===== src/rtl/alu_pkg.sv =====
// Shared ALU definitions: default widths, opcode tags, result record and
// the occupancy states of the result stage's skid buffer.
package alu_pkg;

  localparam int ALU_WIDTH = 4;
  localparam int ALU_OPW   = 3;

  localparam logic [ALU_OPW-1:0] OP_AND  = 3'd0;
  localparam logic [ALU_OPW-1:0] OP_OR   = 3'd1;
  localparam logic [ALU_OPW-1:0] OP_XOR  = 3'd2;
  localparam logic [ALU_OPW-1:0] OP_NAND = 3'd3;
  localparam logic [ALU_OPW-1:0] OP_NOR  = 3'd4;

  typedef struct packed {
    logic [ALU_WIDTH-1:0] result;
    logic [ALU_OPW-1:0]   op;
    logic                 zero;
    logic                 ones;
    logic                 parity;
  } alu_res_t;

  typedef enum logic [1:0] {
    ST_EMPTY = 2'd0,
    ST_ONE   = 2'd1,
    ST_FULL  = 2'd2
  } skid_state_t;

endpackage


===== src/rtl/alu_flag_gen.sv =====
// Combinational zero / all-ones / parity flags for one gate result word.
module alu_flag_gen #(
  parameter int WIDTH = 4
) (
  input  logic [WIDTH-1:0] i_result,
  output logic             o_zero,
  output logic             o_ones,
  output logic             o_parity
);

  assign o_zero   = ~|i_result;
  assign o_ones   = &i_result;
  assign o_parity = ^i_result;

endmodule


===== src/rtl/alu_result_stage.sv =====
// Registered output stage for the bitwise gate units: flags captured at input,
// two-entry valid/ready skid buffer toward writeback, wrapping delivery counter.
module alu_result_stage
  import alu_pkg::*;
#(
  parameter int WIDTH = ALU_WIDTH,
  parameter int OPW   = ALU_OPW,
  parameter int CNT_W = 8
) (
  input  logic             clk,
  input  logic             rst_n,
  input  logic             in_valid,
  output logic             in_ready,
  input  logic [WIDTH-1:0] in_result,
  input  logic [OPW-1:0]   in_op,
  output logic             out_valid,
  input  logic             out_ready,
  output logic [WIDTH-1:0] out_result,
  output logic [OPW-1:0]   out_op,
  output logic             out_zero,
  output logic             out_ones,
  output logic             out_parity,
  output logic [CNT_W-1:0] res_count,
  output logic             count_wrap
);

  typedef struct packed {
    logic [WIDTH-1:0] result;
    logic [OPW-1:0]   op;
    logic             zero;
    logic             ones;
    logic             parity;
  } entry_t;

  skid_state_t      r_state;
  logic             r_main_vld;
  logic             r_skid_vld;
  entry_t           r_main;
  entry_t           r_skid;
  logic [CNT_W-1:0] r_cnt;
  logic             r_wrap;

  entry_t           w_in_entry;
  logic             w_zero;
  logic             w_ones;
  logic             w_parity;
  logic             w_in_fire;
  logic             w_out_fire;

  alu_flag_gen #(.WIDTH(WIDTH)) u_flags (
    .i_result (in_result),
    .o_zero   (w_zero),
    .o_ones   (w_ones),
    .o_parity (w_parity)
  );

  assign w_in_entry = '{result: in_result, op: in_op,
                        zero: w_zero, ones: w_ones, parity: w_parity};

  // in_ready comes from the skid flag only, so out_ready never reaches it.
  assign in_ready   = rst_n & ~r_skid_vld;
  assign w_in_fire  = in_valid & in_ready;
  assign w_out_fire = r_main_vld & out_ready;

  always_ff @(posedge clk) begin
    if (!rst_n) begin
      r_state    <= ST_EMPTY;
      r_main_vld <= 1'b0;
      r_skid_vld <= 1'b0;
      r_main     <= '0;
      r_cnt      <= '0;
      r_wrap     <= 1'b0;
    end else begin
      case (r_state)
        ST_EMPTY: begin
          if (w_in_fire) begin
            r_main     <= w_in_entry;
            r_main_vld <= 1'b1;
            r_state    <= ST_ONE;
          end
        end
        ST_ONE: begin
          if (w_in_fire && w_out_fire) begin
            r_main <= w_in_entry;
          end else if (w_in_fire) begin
            r_skid     <= w_in_entry;
            r_skid_vld <= 1'b1;
            r_state    <= ST_FULL;
          end else if (w_out_fire) begin
            r_main_vld <= 1'b0;
            r_state    <= ST_EMPTY;
          end
        end
        ST_FULL: begin
          if (w_out_fire) begin
            r_main     <= r_skid;
            r_skid_vld <= 1'b0;
            r_state    <= ST_ONE;
          end
        end
        default: begin
          r_state    <= ST_EMPTY;
          r_main_vld <= 1'b0;
          r_skid_vld <= 1'b0;
        end
      endcase

      if (w_out_fire) begin
        r_cnt <= r_cnt + 1'b1;
        if (&r_cnt) r_wrap <= 1'b1;
      end
    end
  end

  assign out_valid  = r_main_vld;
  assign out_result = r_main.result;
  assign out_op     = r_main.op;
  assign out_zero   = r_main.zero;
  assign out_ones   = r_main.ones;
  assign out_parity = r_main.parity;
  assign res_count  = r_cnt;
  assign count_wrap = r_wrap;

endmodule


===== config.mk =====
export PLATFORM = asap7
export DESIGN_NAME = alu_result_stage
export DESIGN_NICKNAME = d
export VERILOG_FILES = /design/src/rtl/alu_pkg.sv /design/src/rtl/alu_flag_gen.sv /design/src/rtl/alu_result_stage.sv
export SDC_FILE = /design/constraint.sdc
export NUM_CORES = 1
export LEC_CHECK = 0
export BUFFER_PORTS_ARGS = -buffer_cell BUFx2_ASAP7_75t_R
export CAP_MARGIN = 20
export CORE_MARGIN = 3
export CORE_UTILIZATION = 30
export CORNER = BC
export CTS_BUF_LIST = BUFx2_ASAP7_75t_R
export CTS_CLUSTER_SIZE = 40
export DETAILED_ROUTE_END_ITERATION = 10
export SLEW_MARGIN = 5
export SYNTH_ARGS = -nofsm -noshare
export SYNTH_HDL_FRONTEND = slang
export SYNTH_SLANG_ARGS = --single-unit

===== constraint.sdc =====
# times in ps, capacitances in fF
create_clock -name clk -period 250 [get_ports clk]
set_clock_uncertainty 15 [all_clocks]
set_input_delay 62.5 -clock clk [delete_from_list [all_inputs] [get_ports clk]]
set_output_delay 62.5 -clock clk [all_outputs]
set_load 2 [all_outputs]

===== asap7_excerpts/config.mk =====
# From asap7/config.mk (excerpt)
# The design's config.mk overrides what is set with ?=.
export DONT_USE_CELLS          = *x1p*_ASAP7* *xp*_ASAP7*
export DONT_USE_CELLS          += SDF* ICG*
export MIN_ROUTING_LAYER       ?= M2
export MIN_CLK_ROUTING_LAYER   ?= M4
export MAX_ROUTING_LAYER       ?= M7

===== asap7_excerpts/tech.lef =====
# From asap7/lef/asap7_tech_1x_201209.lef (excerpt)
LAYER M2
  TYPE ROUTING ;
  DIRECTION HORIZONTAL ;
  WIDTH 0.018 ;
  PITCH 0.045 0.036 ;
END M2
LAYER M3
  TYPE ROUTING ;
  DIRECTION VERTICAL ;
  PITCH 0.036 ;
  WIDTH 0.018 ;
END M3
LAYER M4
  TYPE ROUTING ;
  DIRECTION HORIZONTAL ;
  PITCH 0.048 ;
  WIDTH 0.024 ;
END M4
LAYER M5
  TYPE ROUTING ;
  DIRECTION VERTICAL ;
  PITCH 0.048 ;
  WIDTH 0.024 ;
END M5
LAYER M6
  TYPE ROUTING ;
  DIRECTION HORIZONTAL ;
  PITCH 0.064 ;
  WIDTH 0.032 ;
END M6
LAYER M7
  TYPE ROUTING ;
  DIRECTION VERTICAL ;
  PITCH 0.064 ;
  WIDTH 0.032 ;
  TYPE ROUTING ;
  DIRECTION VERTICAL ;
END M7
# From asap7/lef/asap7sc7p5t_28_R_1x_220121a.lef (excerpt)
SITE asap7sc7p5t
  CLASS CORE ;
  SIZE 0.054 BY 0.270 ;
END asap7sc7p5t

===== asap7_excerpts/setRC.tcl =====
# From asap7/setRC.tcl (excerpt)
# Resistance in kohm and capacitance in fF, per um of wire. Final timing uses extracted values instead.
set_layer_rc -layer M2 -resistance 4.62311E-02 -capacitance 1.84542E-01
set_layer_rc -layer M3 -resistance 3.63251E-02 -capacitance 1.53955E-01
set_layer_rc -layer M4 -resistance 2.03083E-02 -capacitance 1.89434E-01
set_layer_rc -layer M5 -resistance 1.93005E-02 -capacitance 1.71593E-01
set_layer_rc -layer M6 -resistance 1.18619E-02 -capacitance 1.76146E-01
set_layer_rc -layer M7 -resistance 1.25311E-02 -capacitance 1.47030E-01
set_wire_rc -signal -resistance 3.23151E-02 -capacitance 1.73323E-01
set_wire_rc -clock -resistance 5.13971E-02 -capacitance 1.44549E-01

===== asap7_excerpts/cells.lib =====
/* An excerpt, not the whole library; the values are those that the flow read. Cells: for some kinds
   of gate, the type with the most instances after synthesis (run 1). It also covers part of the
   worst setup path after layout (run 1). Delay tables are given for some arcs of that path. Of an
   arc's conditions, only those that set its delay on the path are kept. Units and nominal
   conditions, the same in each file, are given once. Other cells, attributes and tables are
   omitted. */
/* asap7/lib/NLDM/asap7sc7p5t_AO_RVT_FF_nldm_211120.lib.gz */
library (asap7sc7p5t_AO_RVT_FF_nldm_211120) {
  delay_model : table_lookup;
  capacitive_load_unit (1,ff);
  leakage_power_unit : "1pW";
  time_unit : "1ps";
  voltage_unit : "1V";
  input_threshold_pct_fall : 50;
  input_threshold_pct_rise : 50;
  nom_temperature : 0;
  nom_voltage : 0.77;
  output_threshold_pct_fall : 50;
  output_threshold_pct_rise : 50;
  slew_lower_threshold_pct_fall : 10;
  slew_lower_threshold_pct_rise : 10;
  slew_upper_threshold_pct_fall : 90;
  slew_upper_threshold_pct_rise : 90;
  operating_conditions (PVT_0P77V_0C) {
    process : 1;
    temperature : 0;
    voltage : 0.77;
  }
  lu_table_template (delay_template_7x7_x1) {
    variable_1 : input_net_transition;
    variable_2 : total_output_net_capacitance;
  }
  cell (AO21x1_ASAP7_75t_R) {
    area : 0.08748;
    leakage_power () {
      value : 82.0151;
    }
    pin (Y) {
      direction : output;
      function : "(A1 * A2) + (B)";
    }
    pin (A1) {
      direction : input;
      capacitance : 0.620008;
    }
    pin (A2) {
      direction : input;
      capacitance : 0.634173;
    }
    pin (B) {
      direction : input;
      capacitance : 0.634463;
    }
  }
  cell (AO32x1_ASAP7_75t_R) {
    area : 0.11664;
    pin (Y) {
      direction : output;
      function : "(A1 * A2 * A3) + (B1 * B2)";
      timing () {
        related_pin : "B1";
        timing_sense : positive_unate;
        timing_type : combinational;
        when : "(A1 * A2 * !A3 * B2)";
        cell_fall (delay_template_7x7_x1) {
          index_1 ("5, 10, 20, 40, 80, 160, 320");
          index_2 ("0.72, 1.44, 2.88, 5.76, 11.52, 23.04, 46.08");
          values ( \
            "20.4311, 22.8672, 26.9813, 34.2047, 47.7823, 74.5091, 127.778", \
            "21.7358, 24.1981, 28.2935, 35.5309, 49.246, 76.0279, 129.189", \
            "24.8288, 27.2882, 31.3918, 38.6224, 52.2171, 78.9427, 132.216", \
            "30.4874, 32.9445, 36.994, 44.3208, 57.8847, 84.6183, 137.905", \
            "38.0881, 40.7153, 44.9791, 52.3462, 66.1005, 92.9398, 146.157", \
            "49.0843, 51.9685, 56.4631, 63.9756, 77.723, 104.491, 158.068", \
            "64.5204, 67.8413, 72.8193, 80.6986, 94.5604, 121.354, 174.719" \
          );
        }
      }
    }
    pin (A1) {
      direction : input;
      capacitance : 0.555933;
    }
    pin (A2) {
      direction : input;
      capacitance : 0.469737;
    }
    pin (A3) {
      direction : input;
      capacitance : 0.517448;
    }
    pin (B1) {
      direction : input;
      capacitance : 0.485909;
    }
    pin (B2) {
      direction : input;
      capacitance : 0.443089;
    }
  }
}
/* asap7/lib/NLDM/asap7sc7p5t_INVBUF_RVT_FF_nldm_220122.lib.gz */
library (asap7sc7p5t_INVBUF_RVT_FF_nldm_211120) {
  cell (INVx1_ASAP7_75t_R) {
    area : 0.04374;
    leakage_power () {
      value : 32.6162;
    }
    pin (Y) {
      direction : output;
      function : "!A";
    }
    pin (A) {
      direction : input;
      capacitance : 0.683716;
    }
  }
}
/* asap7/lib/NLDM/asap7sc7p5t_OA_RVT_FF_nldm_211120.lib.gz */
library (asap7sc7p5t_OA_RVT_FF_nldm_211120) {
  cell (OA211x2_ASAP7_75t_R) {
    area : 0.11664;
    leakage_power () {
      value : 109.87;
    }
    pin (Y) {
      direction : output;
      function : "(A1 * B * C) + (A2 * B * C)";
    }
    pin (A1) {
      direction : input;
      capacitance : 0.541166;
    }
    pin (A2) {
      direction : input;
      capacitance : 0.570419;
    }
    pin (B) {
      direction : input;
      capacitance : 0.437017;
    }
    pin (C) {
      direction : input;
      capacitance : 0.447261;
    }
  }
}
/* asap7/lib/NLDM/asap7sc7p5t_SIMPLE_RVT_FF_nldm_211120.lib.gz */
library (asap7sc7p5t_SIMPLE_RVT_FF_nldm_250407) {
  lu_table_template (delay_template_7x7) {
    variable_1 : input_net_transition;
    variable_2 : total_output_net_capacitance;
  }
  cell (AND2x2_ASAP7_75t_R) {
    area : 0.08748;
    pin (Y) {
      direction : output;
      function : "(A * B)";
      timing () {
        related_pin : "A";
        timing_sense : positive_unate;
        timing_type : combinational;
        cell_fall (delay_template_7x7) {
          index_1 ("5, 10, 20, 40, 80, 160, 320");
          index_2 ("1.44, 2.88, 5.76, 11.52, 23.04, 46.08, 92.16");
          values ( \
            "14.7889, 17.0451, 20.8803, 27.86, 41.3652, 68.1907, 121.715", \
            "16.4898, 18.7461, 22.5859, 29.5735, 43.0813, 69.8785, 123.438", \
            "19.8157, 22.0731, 25.917, 32.9184, 46.4411, 73.2667, 126.787", \
            "25.0816, 27.4386, 31.3662, 38.4146, 51.9648, 78.7589, 132.277", \
            "32.54, 35.0937, 39.1746, 46.3279, 59.9448, 86.7175, 140.217", \
            "43.3031, 46.1448, 50.5439, 57.8752, 71.442, 98.2539, 151.8", \
            "59.4116, 62.6412, 67.507, 75.2738, 89.032, 115.719, 169.205" \
          );
        }
      }
    }
    pin (A) {
      direction : input;
      capacitance : 0.565527;
    }
    pin (B) {
      direction : input;
      capacitance : 0.577011;
    }
  }
  cell (NAND2x1_ASAP7_75t_R) {
    area : 0.08748;
    cell_leakage_power : 73.0228;
    leakage_power () {
      value : 73.0228;
    }
    pin (Y) {
      direction : output;
      function : "(!A) + (!B)";
    }
    pin (A) {
      direction : input;
      capacitance : 1.07898;
    }
    pin (B) {
      direction : input;
      capacitance : 1.08055;
    }
  }
}
/* asap7/lib/NLDM/asap7sc7p5t_SEQ_RVT_FF_nldm_220123.lib */
library (asap7sc7p5t_SEQ_RVT_FF_nldm_220123) {
  lu_table_template (delay_template_7x7) {
    variable_1 : input_net_transition;
    variable_2 : total_output_net_capacitance;
  }
  cell (DFFHQNx1_ASAP7_75t_R) {
    area : 0.2916;
    leakage_power () {
      value : 150.698;
    }
    pin (QN) {
      direction : output;
      function : "IQN";
      timing () {
        related_pin : "CLK";
        timing_sense : non_unate;
        timing_type : rising_edge;
        cell_fall (delay_template_7x7) {
          index_1 ("5, 10, 20, 40, 80, 160, 320");
          index_2 ("0.72, 1.44, 2.88, 5.76, 11.52, 23.04, 46.08");
          values ( \
            "32.221, 35.789, 41.5655, 50.4255, 65.2031, 92.4605, 145.878", \
            "33.746, 37.3171, 43.095, 51.954, 66.7169, 93.9906, 147.409", \
            "36.461, 40.0331, 45.8049, 54.6668, 69.46, 96.7046, 150.123", \
            "40.3932, 43.9543, 49.7248, 58.5865, 73.3693, 100.627, 154.045", \
            "45.564, 49.1282, 54.8955, 63.7651, 78.5317, 105.809, 159.231", \
            "52.3004, 55.8437, 61.6145, 70.4879, 85.2735, 112.537, 165.966", \
            "60.604, 64.1543, 69.9242, 78.7897, 93.5819, 120.861, 174.31" \
          );
        }
      }
    }
    pin (CLK) {
      direction : input;
      capacitance : 0.52201;
    }
    pin (D) {
      direction : input;
      capacitance : 0.62135;
    }
    ff (IQN,IQNN) {
      clocked_on : "CLK";
      next_state : "!D";
    }
  }
}

# The excerpt's cells in the synthesized netlist (run 1)
# cell_type n area_um2
set synth_cells_by_type {}
lappend synth_cells_by_type {DFFHQNx1 33 9.623}
lappend synth_cells_by_type {INVx1 24 1.050}
lappend synth_cells_by_type {NAND2x1 15 1.312}
lappend synth_cells_by_type {OA211x2 11 1.283}
lappend synth_cells_by_type {AO21x1 11 0.962}
lappend synth_cells_by_type {AND2x2 10 0.875}
lappend synth_cells_by_type {AO32x1 2 0.233}
lappend synth_cells_by_type {{types not in the excerpt (20)} 63 7.319}
lappend synth_cells_by_type {total 169 22.657}

# Worst setup path after layout (run 1), arc by arc
# Loads are pin plus wire capacitance. Wire resistance can move a delay away from a plain table lookup.
dict set report layout_launch {
  path_kind {flip-flop to flip-flop}
  launch_clock_arrival_ps 36.5
}
# cell_type arc edges wire_delay_in_ps input_slew_ps load_fF arc_delay_ps
set layout_path_arcs {}
lappend layout_path_arcs {DFFHQNx1 {CLK to QN} {rise to fall} 0.0 21.6 4.20 50.0}
lappend layout_path_arcs {AND2x2 {A to Y} {fall to fall} 0.3 32.3 0.50 21.5}
lappend layout_path_arcs {AO32x1 {B2 to Y} {fall to fall} 0.0 5.8 1.20 22.8}
lappend layout_path_arcs {AO32x1 {B1 to Y} {fall to fall} 0.1 11.0 9.16 43.3}
lappend layout_path_arcs {OA211x2 {C to Y} {fall to fall} 1.1 52.1 1.46 42.7}
lappend layout_path_arcs {AOI211x1 {B to Y} {fall to rise} 0.2 11.9 0.70 10.8}
dict set report layout_capture {
  arrival_time_ps 229.3
  required_ps 259.0
  slack_ps 29.7
}

==> results of run 1 <==
[layer usage]
| layer | global-route usage, % | part of all wire, % | vias up |
|---|---|---|---|
| M7 | 0 | 0 | - |
| M6 | 0 | 0 | 0 |
| M5 | 1.54 | 7.3 | 0 |
| M4 | 1.18 | 7.7 | 27 |
| M3 | 4.32 | 42 | 49 |
| M2 | 5.44 | 43 | 757 |
| M1 | - | - | 633 |
[state kept, by name (all words and copies together) (netlist names)]
| signal | count |
|---|---|
| r_skid | 10 |
| r_state | 2 |
| res_count | 8 |
| out_valid | 1 |
| out_parity | 1 |
| out_zero | 1 |
| out_op | 3 |
| out_ones | 1 |
| count_wrap | 1 |
| r_skid_vld | 1 |
| out_result | 4 |
[worst max path at each step]
stage,from,end,slack [ps]
after floorplan,rst_n,out_ones,29
after global placement,rst_n,out_result[2],9
after detailed placement,rst_n,out_parity,6
after CTS,r_state[1],out_ones,30
after global routing,r_state[1],out_ones,21
final,r_state[1],out_ones,30
[report_power, final]
group / switching (mW) / total [mW] / internal (mW)
registers: 0.0247 / 0.278 / 0.253
clock network: 0.0641 / 0.0975 / 0.0334
logic: 0.0460 / 0.105 / 0.0588
[cell families after synthesis]
group | after synthesis | synth area share, %
XOR/XNOR | 6 | 4.25
flip-flops | 33 | 42.5
AO/OA/AOI/OAI | 44 | 22.8
AND/OR/NAND/NOR | 53 | 21.9
buffers and inverters | 33 | 8.56
[worst max-delay path, cell delays in order (launching register included)]
cell	delay (ps)
DFFHQNx1	50
AND2x2	22
AO32x1	23
AO32x1	43
OA211x2	43
AOI211x1	11
[area by class of cell]
type	count	area share, %
multi-input cells	103	41.5
flip-flops and latches	33	36.0
repair buffers	34	9.44
well taps	62	6.77
inverters	26	4.37
clock buffers	6	1.64
clock inverters	1	0.218
[placed cells by master (no fill, tap or decap), types with 5 or more instances in the layout]
cell	netlist	routed
AND2x2	10	10
AND3x1	7	7
AO21x1	11	11
AOI211x1	8	8
BUFx2	3	37
DFFHQNx1	33	33
INVx1	24	24
NAND2x1	15	15
NOR2x1	9	9
OA211x2	11	11
OA21x2	8	8
XNOR2x2	5	5
[cell usage after synthesis]
cell       n
AO32x1     2
AND3x2     1
AND3x1     7
XNOR2x2    5
BUFx2      3
NAND3x1    1
AND2x2    10
AND4x1     1
BUFx4f     1
AO21x1    11
OR3x1      3
AOI21x1    1
OAI21x1    3
OR5x1      3
OA211x2   11
AOI211x1   8
NOR2x1     9
INVx2      2
XOR2x2     1
OR4x1      1
DFFHQNx1  33
OA21x2     8
NOR3x1     1
AND2x4     1
INVx1     24
BUFx6f     3
NAND2x1   15
[metrics by stage]
stage          cell area (sq um)  setup WS, ps  util [%]
2_1_floorplan               22.7          29.3         -
3_3_place_gp                26.2          9.12      36.3
3_5_place_dp                26.2          6.49      36.3
4_1_cts                     26.7          29.7      36.9
5_1_grt                     26.7          20.8      36.9
6_report                    26.7          29.7      36.9
==> impl_metrics.ini, run 1 <==
[outcome]
status = finished clean

[grt]
grt.overflow.total = 0
grt_pass1_wl_um = 687
grt_pass1_vias = 1400
grt_usage_pct = 2.53
grt_max_degree = 16

[drt]
wl_m3_um = 185
drc = 0
route.final.wire_length_um = 440
wl_m2_um = 188
dr_wl_m4_um = 34
wire_per_inst_um = 1.66
drt_iter0_markers = 53
vias = 1466
ant_nets = 0
dr.pass1.iters = 3
via_per_inst = 5.53

[placement]
dp.final_hpwl_um = 355
place_inst = 258
numPortBuffers = 31
gp_congestion = 0.518

[sta]
period_share_pct = 88.1
grt_setup_unrepaired = false
relSlewSlack_pct = 72.3
finalMaxSlewViolations = 0
hold_viol_final = 0
timing.hold.ws_ps = 20.1
finalSetupViolCount = 0
worst_pin_slew_ps = 88.7
period_needed_ps = 220
tns_ps = 0
fmax_ghz = 4.54

[clocking]
clk_path_buf_depth = 2
cts_buffers = 5
cts_root_buf = BUFx2
hold_buffers = 0
cts_resized = 0
clk-insertion-delay-late_ps = 37
clkSinkCount = 33
postCtsSetupRepairBufs = 0
h-tree-depth = 2
cts_tree = built
path_clk_slew_ps = 22

[synthesis]
synth.largest_area_cell = DFFHQNx1
yosys-top-cells-area = DFFHQNx1 (42%), AOI211x1 (6.2%), NAND2x1 (5.8%), OA211x2 (5.7%), INVx1 (4.6%)
synth_nets = 180
ys_seq_area_share_pct = 42.5
synth.top_cell.area_share_pct = 42.5
syn-cell-area_sq_um = 22.7
avgSynthCellArea_sq_um = 0.134
synth_cell_types = 27
ys_ff_latch = 33
ys_warn_count = 1
syn_inst = 169

[cells_and_area]
diodes = 0
fin_nets = 214
n_fill_cell = 389
syn2layout_area_growth_pct = 17.9
multiInputGateArea_sq_um = 11.1
layout-drive-gt1-share_pct = 39.4
ff_latch_area_sq_um = 9.62
final_cells = 265

[floorplanning]
io_pins = 32
die_w_um = 14.7
floorplan.initialDensity_pct = 31.3
core_sq_um = 72.3
die_h_um = 14.7
dieArea_sq_um = 216
row_count = 31

[setup_path]
path_class = reg2reg
cp-start-kind = flip-flop
cp_data_arrival_time_ps = 229
path_max_fanout = 13
r2r-start = r_state[1]
ff2ff_path_depth = 5
end_kind = flip-flop
r2r-end = out_ones
r2r_slack_ps = 30
worstPathRequired_ps = 259

[min_path]
whs_path_depth = 1
worstHoldStart = r_skid[2]
min_to = r_skid[2]
min_path_type = reg2reg

[run]
cap_viol_max_count = 0

[pwr]
p_leak_nw = 15.5
ir_drop_uv = 2890
p_per_area_mw_per_mm2 = 18000
power_uw = 480
No activity file was read; power rests on OpenSTA's default activity.
==> run 2, diff against run 1 <==
--- a/config.mk
+++ b/config.mk
@@ -5,6 +5,7 @@
 export SDC_FILE = /design/constraint.sdc
 export NUM_CORES = 1
 export LEC_CHECK = 0
+export ABC_AREA = 1
 export BUFFER_PORTS_ARGS = -buffer_cell BUFx2_ASAP7_75t_R
 export CAP_MARGIN = 20
 export CORE_MARGIN = 3
==> run 2 against run 1 <==
Via count grew 23%. Worst hold slack better by 1.4 ps. Power is 8.2% higher. Synthesized cell count increased by 32%. Cell count up 23%. First-iteration DRC count decreased by 72%. Die area rose by 12%. Utilization is 0.74 points lower. Sequential power hardly changed. Cell area rose by 18%. Largest cell class unchanged.
==> impl_metrics.ini, run 2 <==
[outcome]
status = finished clean

[floorplanning]
core_sq_um = 87.2
dieArea_sq_um = 241
die_h_um = 15.5
row_count = 34
io_pins = 32
die_w_um = 15.5
floorplan.initialDensity_pct = 31.3

[grt]
grt_usage_pct = 2.71
grt_max_degree = 15
grt_pass1_vias = 1756
grt.overflow.total = 0
grt_pass1_wl_um = 843

[drt]
route.final.wire_length_um = 518
highest_layer = M5
wl_m3_um = 241
vias = 1799
wl_m2_um = 207
ant_nets = 0
dr.pass1.iters = 2
wire_per_inst_um = 1.58
drt_iter0_markers = 15
drc = 0
dr_wl_m4_um = 48
via_per_inst = 5.50

[cells_and_area]
final_cells = 327
largest_reg_flops = 10
fin_nets = 269
layout-drive-gt1-share_pct = 26.3
syn2layout_area_growth_pct = 15.7
mostFrequentLayoutCell = BUFx2
fin_area_sq_um = 31.6
top_register = r_skid
n_fill_cell = 450
layout_common_cells = BUFx2 (36), NOR2x1 (33), DFFHQNx1 (33)
diodes = 0

[setup_path]
cp-start-kind = flip-flop
r2r-end = out_op[0]
end_kind = output pin
cp_data_arrival_time_ps = 133
path_class = reg2out
r2r_slack_ps = 43
r2r-start = r_state[1]
worstPathRequired_ps = 173
path_max_fanout = 3
ff2ff_path_depth = 7

[pwr]
power_uw = 520
p_leak_nw = 18.1
p_per_area_mw_per_mm2 = 16500
ir_drop_uv = 3570

[sta]
period_share_pct = 84.1
grt_setup_unrepaired = false
hold_viol_final = 0
finalSetupViolCount = 0
tns_ps = 0
period_needed_ps = 210
worst_pin_slew_ps = 77.3
relSlewSlack_pct = 75.9
finalMaxSlewViolations = 0
fmax_ghz = 4.76

[clocking]
cts_buffers = 5
clk-insertion-delay-late_ps = 38
cts_root_buf = BUFx2
clk_path_buf_depth = 2
path_clk_slew_ps = 24
cts_tree = built
postCtsSetupRepairBufs = 0
cts_resized = 0
hold_buffers = 0
clkSinkCount = 33
h-tree-depth = 2

[run]
cap_viol_max_count = 0

[min_path]
worstHoldStart = in_op[2]
whs_path_depth = 2
min_to = r_skid[5]
min_path_type = in2reg

[placement]
numPortBuffers = 31
gp_congestion = 0.518
dp.final_hpwl_um = 426
placed_area_sq_um = 31.0
place_inst = 319

[synthesis]
syn-cell-area_sq_um = 27.3
ys_seq_area_share_pct = 35.3
ys_warn_count = 1
synth_nets = 234
ys_async_sr_fraction_pct = 0
yosys-top-cells-area = DFFHQNx1 (35%), NOR2x1 (11%), OAI21x1 (8.1%), AOI21x1 (7.7%), AO21x1 (7.4%)
syn_inst = 223
ys_ff_latch = 33
synth_cell_types = 26
synth_flop_cell = DFFHQNx1
synth_common_cells = DFFHQNx1 (33), NOR2x1 (33), INVx1 (32), AO21x1 (23), NAND2x1 (22)
avgSynthCellArea_sq_um = 0.122
synth.largest_area_cell = DFFHQNx1
synth.top_cell.area_share_pct = 35.3
[run 2: cell count changes after synthesis, sizes merged, moves of 4 or more]
cell / previous run / this run
OA21: 8 / 4
OA211: 11 / 1
NOR2: 9 / 36
XNOR2: 5 / 1
INV: 26 / 37
AND3: 8 / 4
AND2: 11 / 3
AO21: 11 / 23
AOI211: 8 / 0
NAND2: 15 / 26
OAI21: 3 / 19
AOI21: 1 / 18
[run 2: how the worst max path moves through the flow]
stage | from | end | slack, ps | cells past startpoint
floorplan | rst_n | r_skid[0] | 50 | 8
global placement | rst_n | out_parity | 26 | 7
detailed placement | rst_n | out_parity | 25 | 7
CTS | r_skid_vld | in_ready | 37 | 3
global route | r_state[1] | out_op[0] | 32 | 7
finish | r_skid_vld | in_ready | 40 | 3
[run 2: final cells by class]
cell class,instances,area (sq um),area share [%]
repair buffers,36,2.76,8.73
multi-input cells,145,14.9,47.2
well taps,68,1.98,6.28
clock buffers,5,0.365,1.15
flip-flops and latches,33,9.62,30.5
clock inverters,3,0.175,0.554
inverters,37,1.76,5.59
[run 2: metrics by stage]
stage / hold slack [ps] / util, % / setup slack, ps
finish: 21.5 / 36.2 / 39.8
global route: 18.8 / 36.2 / 32.1
CTS: 19.8 / 36.2 / 36.9
detailed placement: 28.5 / 35.6 / 24.6
global placement: 28.3 / 35.6 / 25.9
floorplan: 30.2 / - / 49.9
[run 2: layer usage]
metal  vias to the layer above  track usage [%]
M4                          24             1.41
M7                           -                0
M1                         773                -
M5                           0            0.993
M2                         934             5.87
M3                          68             4.94
M6                           0                0
[run 2: critical path, cell delays in order (launching register included)]
cell	delay [ps]
DFFHQNx1	51
NAND2x2	19
INVx1	8
BUFx2	16
[run 2: power breakdown]
part	total, mW	switching (mW)	internal, mW
Sequential	0.275	0.0235	0.252
Clock	0.101	0.0698	0.0309
Combinational	0.144	0.0812	0.0626
[run 2: cells by family after synthesis]
kind of cell	synth area share, %
compound gates	25.1
xor+xnor	1.76
fa+ha+maj	0.481
buf+inv	10.1
flops	35.3
simple gates	27.3
==> run 3, diff against run 2 <==
==> constraint.sdc (replaced) <==
# times in ps, capacitances in fF
create_clock -name clk -period 190 [get_ports clk]
set_clock_uncertainty 15 [all_clocks]
set_input_delay 47.5 -clock clk [delete_from_list [all_inputs] [get_ports clk]]
set_output_delay 47.5 -clock clk [all_outputs]
set_load 2 [all_outputs]
==> run 3 against run 2 <==
Sequential share of layout area decreased by 1.8 points. Critical path type unchanged. Combinational power increased by 45%. Highest routed layer unchanged. Cell area increased by 6.7%. Worst hold slack got worse by 17 ps. Setup slack got worse by 38 ps. Power increased by 39%.
==> impl_metrics.ini, run 3 (synthesized netlist as in run 2, its figures left out) <==
[setup_path]
ff2ff_path_depth = 8
critPathSlowestCell = DFFHQNx2
worstPathRequired_ps = 128
crit_chain = NAND2x2, INVx2, BUFx6f
r2r-start = r_state[0]
path_max_fanout = 3
cp_data_arrival_time_ps = 126
r2r_slack_ps = 7
cp-start-kind = flip-flop
end_kind = output pin
slowest_delay_ps = 51
r2r-end = out_op[0]
path_class = reg2out

[cells_and_area]
largest_reg_flops = 10
top_register = r_skid
layout-drive-gt1-share_pct = 34.1
layout_common_cells = BUFx2 (35), NOR2x1 (33), INVx1 (29), DFFHQNx1 (29), AO21x1 (23)
finish.utilization_pct = 38.6
fin_area_sq_um = 33.7
mostFrequentLayoutCell = BUFx2
diodes = 0
syn2layout_area_growth_pct = 23.5
fin_nets = 289

[pwr]
p_clk_share_pct = 21.1
pwr-share-comb_pct = 29.0
p_per_area_mw_per_mm2 = 21400
power.switching_uw = 247
seqPwrFrac_pct = 49.9
swShare_pct = 34.2
p_int_uw = 475
p_leak_nw = 20.8
ir_drop_uv = 4800

[drt]
route.final.wire_length_um = 539
drc = 0
ant_nets = 0
via_per_inst = 5.31
dr_wl_m4_um = 49
vias = 1843
wl_m3_um = 250
wl_m2_um = 215
drt_iter0_markers = 14
wire_per_inst_um = 1.55
dr.pass1.iters = 2

[sta]
setup_ws_ps = 1.72
fmax_ghz = 5.31
worst_pin_slew_ps = 39.7
period_share_pct = 99.1
tns_ps = 0
hold_viol_final = 0
finalMaxSlewViolations = 0
relSlewSlack_pct = 87.6
period_needed_ps = 188
finalSetupViolCount = 0
grt_setup_unrepaired = true

[floorplanning]
dieArea_sq_um = 241
die_w_um = 15.5
core_sq_um = 87.2
row_count = 34
floorplan.initialDensity_pct = 31.3
die_h_um = 15.5
io_pins = 32

[grt]
grt_usage_pct = 2.88
grt_pass1_wl_um = 899
grt_pass1_vias = 1879
grt.overflow.total = 0
grt_max_degree = 15

[clocking]
path_clk_slew_ps = 28
clkSinkCount = 33
cts_buffers = 5
hold_buffers = 0
h-tree-depth = 2
clk_path_buf_depth = 2
clk-insertion-delay-late_ps = 40
cts_root_buf = BUFx2
cts_tree = built

[outcome]
status = finished clean

[min_path]
min_to = r_skid[4]
whs_path_depth = 2
worstHoldStart = in_op[1]
min_path_type = in2reg

[placement]
gp_congestion = 0.532
numPortBuffers = 31
dp.final_hpwl_um = 455
place_ws_ps = 0.828
placed_area_sq_um = 32.4

[run]
cap_viol_max_count = 0
run 3: cell types whose count changed in the layout (fill, tap and decap cells not counted):
cell and delta:
BUFx2 -1, BUFx3 +18, BUFx6f +3, DFFHQNx1 -4
DFFHQNx2 +4, INVx1 -3, INVx3 +1, INVx4 +1
INVx5 +1
run 3: per-layer routing:
layer | global-route usage [%] | share of wire (%) | up-vias
M6 | 0 | 0 | 0
M3 | 5.55 | 46 | 60
M4 | 1.62 | 9.1 | 21
M2 | 5.85 | 40 | 949
M1 | - | - | 813
M7 | 0 | 0 | -
M5 | 1.04 | 4.3 | 0
run 3: cell type report:
| cell class | instances | area [sq um] |
|---|---|---|
| sequential | 33 | 9.68 |
| multi-input combinational | 145 | 14.9 |
| clock inverter | 3 | 0.262 |
| tap | 68 | 1.98 |
| inverter | 37 | 1.81 |
| timing repair buffer | 56 | 4.69 |
| fill | 442 | 53.5 |
| clock buffer | 5 | 0.365 |
run 3: power groups by stage:
stage	clock (mW)	combinational [mW]	sequential (mW)
finish	0.152	0.209	0.361
global route	0.163	0.223	0.364
CTS	0.156	0.210	0.362
detailed placement	0	0.208	0.372
global placement	0	0.206	0.373
floorplan	0	0.166	0.371
run 3: worst max-delay path by stage:
stage	from	to	cells after the start
2_1_floorplan	r_state[0]	out_parity	9
3_3_place_gp	rst_n	out_op[2]	8
3_5_place_dp	rst_n	out_op[2]	8
4_1_cts	r_skid_vld	in_ready	3
5_1_grt	r_skid_vld	in_ready	3
6_report	r_skid_vld	in_ready	3
run 3: what timing repair did:
action	4_1_cts	5_1_grt
endpoints found under the hold margin	0	0
resized for setup	5	3
setup buffers	3	3
pin swaps	1	0
setup endpoints to repair	3	11
run 3: per-stage QoR:
| step | hold WS, ps | cells | power [mW] |
|---|---|---|---|
| 2_1_floorplan | 30.2 | 223 | 0.538 |
| 3_3_place_gp | 28.0 | 333 | 0.579 |
| 3_5_place_dp | 29.0 | 333 | 0.580 |
| 4_1_cts | 2.95 | 344 | 0.728 |
| 5_1_grt | 1.80 | 347 | 0.749 |
| 6_report | 4.37 | 347 | 0.723 |
run 3: critical path: cells and delay by family, from the launching register on:
kind | cells | cell delay (ps)
flip-flops | 1 | 51
AND/OR/NAND/NOR | 1 | 15
buffers and inverters | 2 | 20
